<file path="config.mk">
export PLATFORM = asap7
export DESIGN_NAME = uart_tx_arbiter
export DESIGN_NICKNAME = d
export VERILOG_FILES = /design/src/rtl/uart_tx_arbiter_pkg.sv /design/src/rtl/uart_rr_pick.sv /design/src/rtl/uart_tx_arbiter.sv
export SDC_FILE = /design/constraint.sdc
export NUM_CORES = 1
export LEC_CHECK = 0
export BUFFER_PORTS_ARGS = -buffer_cell BUFx2_ASAP7_75t_R
export CAP_MARGIN = 40
export CORE_AREA = 1 1 5.7 5.9
export CORNER = BC
export CTS_BUF_LIST = BUFx4_ASAP7_75t_R BUFx8_ASAP7_75t_R
export DETAILED_ROUTE_END_ITERATION = 10
export DIE_AREA = 0 0 6.7 6.9
export PLACE_DENSITY = 0.87
export SETUP_SLACK_MARGIN = 20.0
export SYNTH_ARGS = -nofsm -noshare
export SYNTH_HDL_FRONTEND = slang
export SYNTH_SLANG_ARGS = --single-unit
export TNS_END_PERCENT = 30
</file>
<file path="constraint.sdc">
# times in ps, capacitances in fF
create_clock -name clk -period 430 [get_ports clk]
set_input_delay 64.5 -clock clk [delete_from_list [all_inputs] [get_ports clk]]
set_output_delay 64.5 -clock clk [all_outputs]
set_load 0.5 [all_outputs]
</file>
<file path="src/rtl/uart_tx_arbiter_pkg.sv">
// Shared state encoding and a round-robin pick helper for uart_tx_arbiter.
// rr_pick handles any request count up to MAX_REQ through its n argument.
package uart_tx_arbiter_pkg;

    localparam int MAX_REQ = 8;

    typedef enum logic [1:0] {
        IDLE = 2'd0,
        SEND = 2'd1,
        HOLD = 2'd2
    } arb_state_t;

    // One-hot pick of the first valid index at or after ptr, wrapping at n.
    function automatic logic [MAX_REQ-1:0] rr_pick(
        input logic [MAX_REQ-1:0] valid,
        input logic [2:0]         ptr,
        input int                 n
    );
        logic [MAX_REQ-1:0]   live;
        logic [2*MAX_REQ-1:0] dbl;
        logic [2*MAX_REQ-1:0] masked;
        logic [2*MAX_REQ-1:0] lowest;
        live   = valid & ~({MAX_REQ{1'b1}} << n);
        dbl    = {{MAX_REQ{1'b0}}, live} | ({{MAX_REQ{1'b0}}, live} << n);
        masked = dbl & ({(2*MAX_REQ){1'b1}} << ptr);
        lowest = masked & (~masked + 1'b1);
        return lowest[MAX_REQ-1:0] | MAX_REQ'(lowest >> n);
    endfunction

endpackage

</file>
<file path="src/rtl/uart_rr_pick.sv">
// Combinational round-robin selector: one-hot first valid at or after ptr, wrapping.
// Zero latency, no flow control; an all-zero valid yields an all-zero grant.
module uart_rr_pick
    import uart_tx_arbiter_pkg::*;
#(
    parameter int NUM_REQ = 3,
    parameter int PW      = $clog2(NUM_REQ)
) (
    input  logic [NUM_REQ-1:0] valid,
    input  logic [PW-1:0]      ptr,
    output logic [NUM_REQ-1:0] grant
);

    localparam logic [2*NUM_REQ-1:0] ONES = '1;

    logic [2*NUM_REQ-1:0] dbl;
    logic [2*NUM_REQ-1:0] masked;
    logic [2*NUM_REQ-1:0] lowest;

    // Upper copy catches the wrap-around when nothing at or above ptr is valid.
    always_comb begin
        dbl    = {valid, valid};
        masked = dbl & (ONES << ptr);
        lowest = masked & (~masked + 1'b1);
        grant  = lowest[NUM_REQ-1:0] | lowest[2*NUM_REQ-1:NUM_REQ];
    end

endmodule

</file>
<file path="src/rtl/uart_tx_arbiter.sv">
// Message-locked round-robin share of one UART tx; grant 1 cycle after request, byte handed over combinationally.
// Stalls on uart_busy_i; with UART_TX_ARBITER_TIMEOUT_EN a grant stalled TIMEOUT_CYC cycles is revoked.
module uart_tx_arbiter
    import uart_tx_arbiter_pkg::*;
#(
    parameter int NUM_REQ     = 3,
    parameter int TIMEOUT_CYC = 4096
) (
    input  logic                   clk,
    input  logic                   reset_i,
    input  logic [NUM_REQ-1:0]     req_valid_i,
    input  logic [8*NUM_REQ-1:0]   req_data_i,
    input  logic [NUM_REQ-1:0]     req_last_i,
    output logic [NUM_REQ-1:0]     req_ready_o,
    output logic                   uart_wr_o,
    output logic [7:0]             uart_tx_data_o,
    input  logic                   uart_busy_i,
    output logic [NUM_REQ-1:0]     grant_o,
    output logic                   active_o
);

    localparam int PW = $clog2(NUM_REQ);

    arb_state_t         state, state_nxt;
    logic [NUM_REQ-1:0] grant_q, grant_nxt, pick;
    logic [PW-1:0]      rr_ptr, ptr_nxt, g_idx, g_after;
    logic               last_seen, last_nxt;
    logic               sel_valid, sel_last, accept, timed_out;
    logic [7:0]         sel_data;

    uart_rr_pick #(.NUM_REQ(NUM_REQ), .PW(PW)) u_pick (
        .valid (req_valid_i),
        .ptr   (rr_ptr),
        .grant (pick)
    );

    always_comb begin
        sel_data = '0;
        g_idx    = '0;
        for (int i = 0; i < NUM_REQ; i++) begin
            sel_data = sel_data | (req_data_i[8*i +: 8] & {8{grant_q[i]}});
            if (grant_q[i]) g_idx = PW'(i);
        end
    end

    assign sel_valid = |(req_valid_i & grant_q);
    assign sel_last  = |(req_last_i & grant_q);
    assign accept    = (state == SEND) && sel_valid && !uart_busy_i;
    assign g_after   = (g_idx == PW'(NUM_REQ-1)) ? '0 : g_idx + 1'b1;

`ifdef UART_TX_ARBITER_TIMEOUT_EN
    localparam int CW = $clog2(TIMEOUT_CYC+1);

    logic [CW-1:0] to_cnt, to_inc;

    assign to_inc    = to_cnt + 1'b1;
    assign timed_out = (state == SEND) && !sel_valid && (to_inc == CW'(TIMEOUT_CYC));

    // Counts only cycles where the owner has nothing to offer; a busy uart does not age the grant.
    always_ff @(posedge clk) begin
        if (reset_i || state == IDLE || accept) begin
            to_cnt <= '0;
        end else if (state == SEND && !sel_valid) begin
            to_cnt <= to_inc;
        end
    end
`else
    assign timed_out = 1'b0;
`endif

    always_comb begin
        state_nxt      = state;
        grant_nxt      = grant_q;
        ptr_nxt        = rr_ptr;
        last_nxt       = last_seen;
        uart_wr_o      = 1'b0;
        req_ready_o    = '0;
        uart_tx_data_o = '0;
        case (state)
            IDLE: begin
                if (|req_valid_i) begin
                    grant_nxt = pick;
                    state_nxt = SEND;
                end
            end
            SEND: begin
                if (accept) begin
                    uart_wr_o      = 1'b1;
                    req_ready_o    = grant_q;
                    uart_tx_data_o = sel_data;
                    last_nxt       = sel_last;
                    state_nxt      = HOLD;
                end else if (timed_out) begin
                    grant_nxt = '0;
                    ptr_nxt   = g_after;
                    state_nxt = IDLE;
                end
            end
            // busy_o lags wr_i by a cycle, so busy is deliberately ignored here.
            HOLD: begin
                if (last_seen) begin
                    grant_nxt = '0;
                    ptr_nxt   = g_after;
                    state_nxt = IDLE;
                end else begin
                    state_nxt = SEND;
                end
            end
            default: begin
                grant_nxt = '0;
                state_nxt = IDLE;
            end
        endcase
    end

    always_ff @(posedge clk) begin
        if (reset_i) begin
            state     <= IDLE;
            grant_q   <= '0;
            rr_ptr    <= '0;
            last_seen <= 1'b0;
        end else begin
            state     <= state_nxt;
            grant_q   <= grant_nxt;
            rr_ptr    <= ptr_nxt;
            last_seen <= last_nxt;
        end
    end

    assign grant_o  = grant_q;
    assign active_o = (state != IDLE);

endmodule

</file>
==> results by group <==
Power
  • Sw Pwr: 21.5 uW
  • Worst IR drop on VDD: 1.64 mV
  • Power Internal: 59.2 uW
  • Cell Pwr Density: 5490 nW/um2
  • Leakage: 0.00973 uW
  • Clk pwr share: 32.8%
  • Sequential power share: 38.6%
  • Net Sw Frac: 26.7%
  • Comb pwr share: 28.6%

STA
  • Relative slew slack: 80.7%
  • Worst Clk Skew: 0.862 ps
  • Fmax achieved: 3.91 GHz
  • Post-layout minimum cycle time: around 260 ps
  • Final setup violation count: 0
  • Setup TNS: 0 ps
  • Crit share post-route: slightly below 60%
  • RSZ-0062 raised after global routing: no
  • Fin. max-slew vios: 0
  • Hold Vio Cnt, Final: 0
  • Worst Max-Slew Pin Slew: slightly above 60 ps
  • Fin Hold WS: 46.6 ps

Logic synthesis
  • Syn_nets: 114
  • Seq cells post-synth: 8
  • Sequential share of the synthesized area: 22.1%
  • Netlist cell types: 27
  • Yosys warns: 1
  • Mean Syn Cell Area: 0.130 um2
  • Cell Area, Synth: ~11 um2
  • Synthesized instance count: 81

Placement
  • GP Congestion: 0.475
  • Port Buffers: 48
  • DP HPWL: 226 um

Worst setup path
  • Crit start category: flip-flop
  • Worst Path Required: 366 ps
  • Number of buffers and inverters on the critical path: 2
  • Cell count of the worst reg-to-reg path: 4
  • Crit path max-delay family: simple AND/OR/NAND/NOR gates
  • Worst-path fanout max: 13
  • Levels on crit path: 5
  • CP max stage delay: 57 ps
  • CP cell instances: OR3x1 > OR2x6 > INVx5 > AND2x2 > BUFx2
  • Worst Setup End Kind: output port
  • WP data arrival: 191 ps
  • Slowest CP cell: DFFHQNx1
  • Crit path kind: flip-flop to output port

Drt
  • Routed Antenna Nets: 0
  • DR pass1 iterations: 4
  • Number of vias per cell: roughly 6.3
  • Routed wl M4: roughly 64 um
  • Final WL: 274 um
  • M3 routed WL: 113 um
  • DRT iter0 DRCs: 35
  • Per-cell routed wire length: 1.70 um
  • Remaining DRCs: 0
  • Via count: 1022
  • M2 Wirelength: just under 90 um

Clock network
  • H-tree depth: 1
  • TritonCTS Buffers: 3
  • CTS root buffer: BUFx4
  • Post-CTS Hold Buffers: 0
  • Post-cts resize count: 0
  • Worst skew pair latency: 35 ps
  • Deepest clock path buffer count: 2
  • Post-CTS setup buffers: 0
  • Clk sinks: 8
  • CTS tree: done
  • CTS clock-pin slew for the worst setup and hold paths: a little under 10 ps

Layout
  • Nets: about 160
  • ANT cells: 0
  • Finished Core Util: 69.0%
  • Area added between synthesis and finish: 39.6%
  • Share of cells above drive strength 1: 70.1%

GRT
  • Vias in the first global route: 950
  • Largest net degree at the start of global routing: 14
  • Tot GR Track Use: 7.30%
  • Total gr overflow: 0
  • First-pass GRT wire length: 428 um

Floorplanning
  • I/O pin count: 49
  • Die Height: 6.90 um
  • Core Box Area: roughly 21 um2
  • Row count: 17
  • Initial Util: 49.5%
  • Die X: 6.70 um
  • Full die area: 46.2 um2

Hold path
  • HP Class: flip-flop to flip-flop
  • Hold depth: 2

Flow run
  • Max cap viols: 0

Status
  • Status: completed
-- tightest hold or removal path, stage by stage, from the launching register on --
cell and delay [ps]:
DFFHQNx1 39, OR3x1 13, NAND2x1 5
-- cells in the final DEF, fill, tap and decap left out --
cell type	Yosys	final
AND2x2	2	2
AND2x4	9	9
AND3x1	2	2
AND4x2	3	3
AO21x1	2	2
AO222x2	9	9
AOI21x1	3	3
BUFx2	3	48
BUFx4	0	3
DFFHQNx1	8	8
INVx1	10	10
INVx2	2	2
INVx5	1	1
NAND2x1	2	2
NAND2x2	1	1
NOR2x1	2	2
NOR3x1	1	1
OA211x2	4	4
OA21x2	4	4
OA222x2	1	1
OAI21x1	1	1
OR2x6	1	1
OR3x1	4	4
OR3x4	1	1
OR4x1	1	1
OR5x1	2	2
-- cell families (layout without fill, tap and decap cells) --
family / after synthesis / in the layout / synth area share [%]
AO/OA/AOI/OAI: 24 / 24 / 31.0
AND/OR/NAND/NOR: 31 / 31 / 34.7
flip-flops: 8 / 8 / 22.1
buffers and inverters: 18 / 64 / 12.2
-- area by class of cell --
type / instances / area, um2
tap: 34 / 0.991
fill: 117 / 6.60
timing repair buffer: 48 / 3.50
multi-input combinational: 55 / 6.93
inverter: 13 / 0.656
clock buffer: 3 / 0.306
sequential: 8 / 2.33
-- cell usage after synthesis (all sizes together) --
cell	count	area, um2
NOR2	2	0.175
OA211	4	0.467
OR2	1	0.175
OAI21	1	0.117
OR5	2	0.233
BUF	5	0.627
AO21	2	0.175
AO222	9	1.57
AOI21	3	0.350
OA21	4	0.408
OR3	5	0.481
NOR3	1	0.160
INV	13	0.656
AND2	11	1.49
AND4	3	0.350
AND3	2	0.175
OR4	1	0.102
DFFHQN	8	2.33
NAND2	3	0.321
OA222	1	0.175
-- worst paths after layout --
| kind | slack, ps | start | endpoint |
|---|---|---|---|
| max | 174 | state[0]$_SDFFE_PP0P_ | req_ready_o[2] |
| min | 47 | grant_o[0]$_SDFFE_PP0P_ | grant_o[0]$_SDFFE_PP0P_ |
| max reg2reg | 264 | grant_o[1]$_SDFFE_PP0P_ | last_seen$_SDFFE_PP0P_ |
| min reg2reg | 47 | grant_o[0]$_SDFFE_PP0P_ | grant_o[0]$_SDFFE_PP0P_ |
-- per-stage QoR --
step                cell area, um2  setup slack, ps  cells  power (uW)
global route                  14.7              169    161        83.0
detailed placement            14.4              185    158        55.0
floorplan                     10.5              217     81        46.6
global placement              14.4              187    158        54.7
finish                        14.7              174    161        80.7
CTS                           14.7              174    161        81.0
-- power by group through the flow --
stage	Clock, uW	Combinational [uW]	Sequential, uW
2_1_floorplan	0	15.5	31.1
3_3_place_gp	0	22.8	31.9
3_5_place_dp	0	23.1	31.9
4_1_cts	26.7	23.1	31.2
5_1_grt	27.7	24.0	31.3
6_report	26.5	23.1	31.2
-- layer usage --
layer  up-vias  GRT usage [%]  share of wire, %
M7           -              0                 0
M2         523           14.4                32
M3          91           13.6                41
M6           0              0                 0
M5           0           3.16               3.3
M1         397              -                 -
M4          11           4.91                23
-- registers in the layout, indices dropped and copies added (netlist names) --
name and flops:
state 2, grant_o 3, last_seen 1, rr_ptr 2
(Power assumes the default switching activity.)
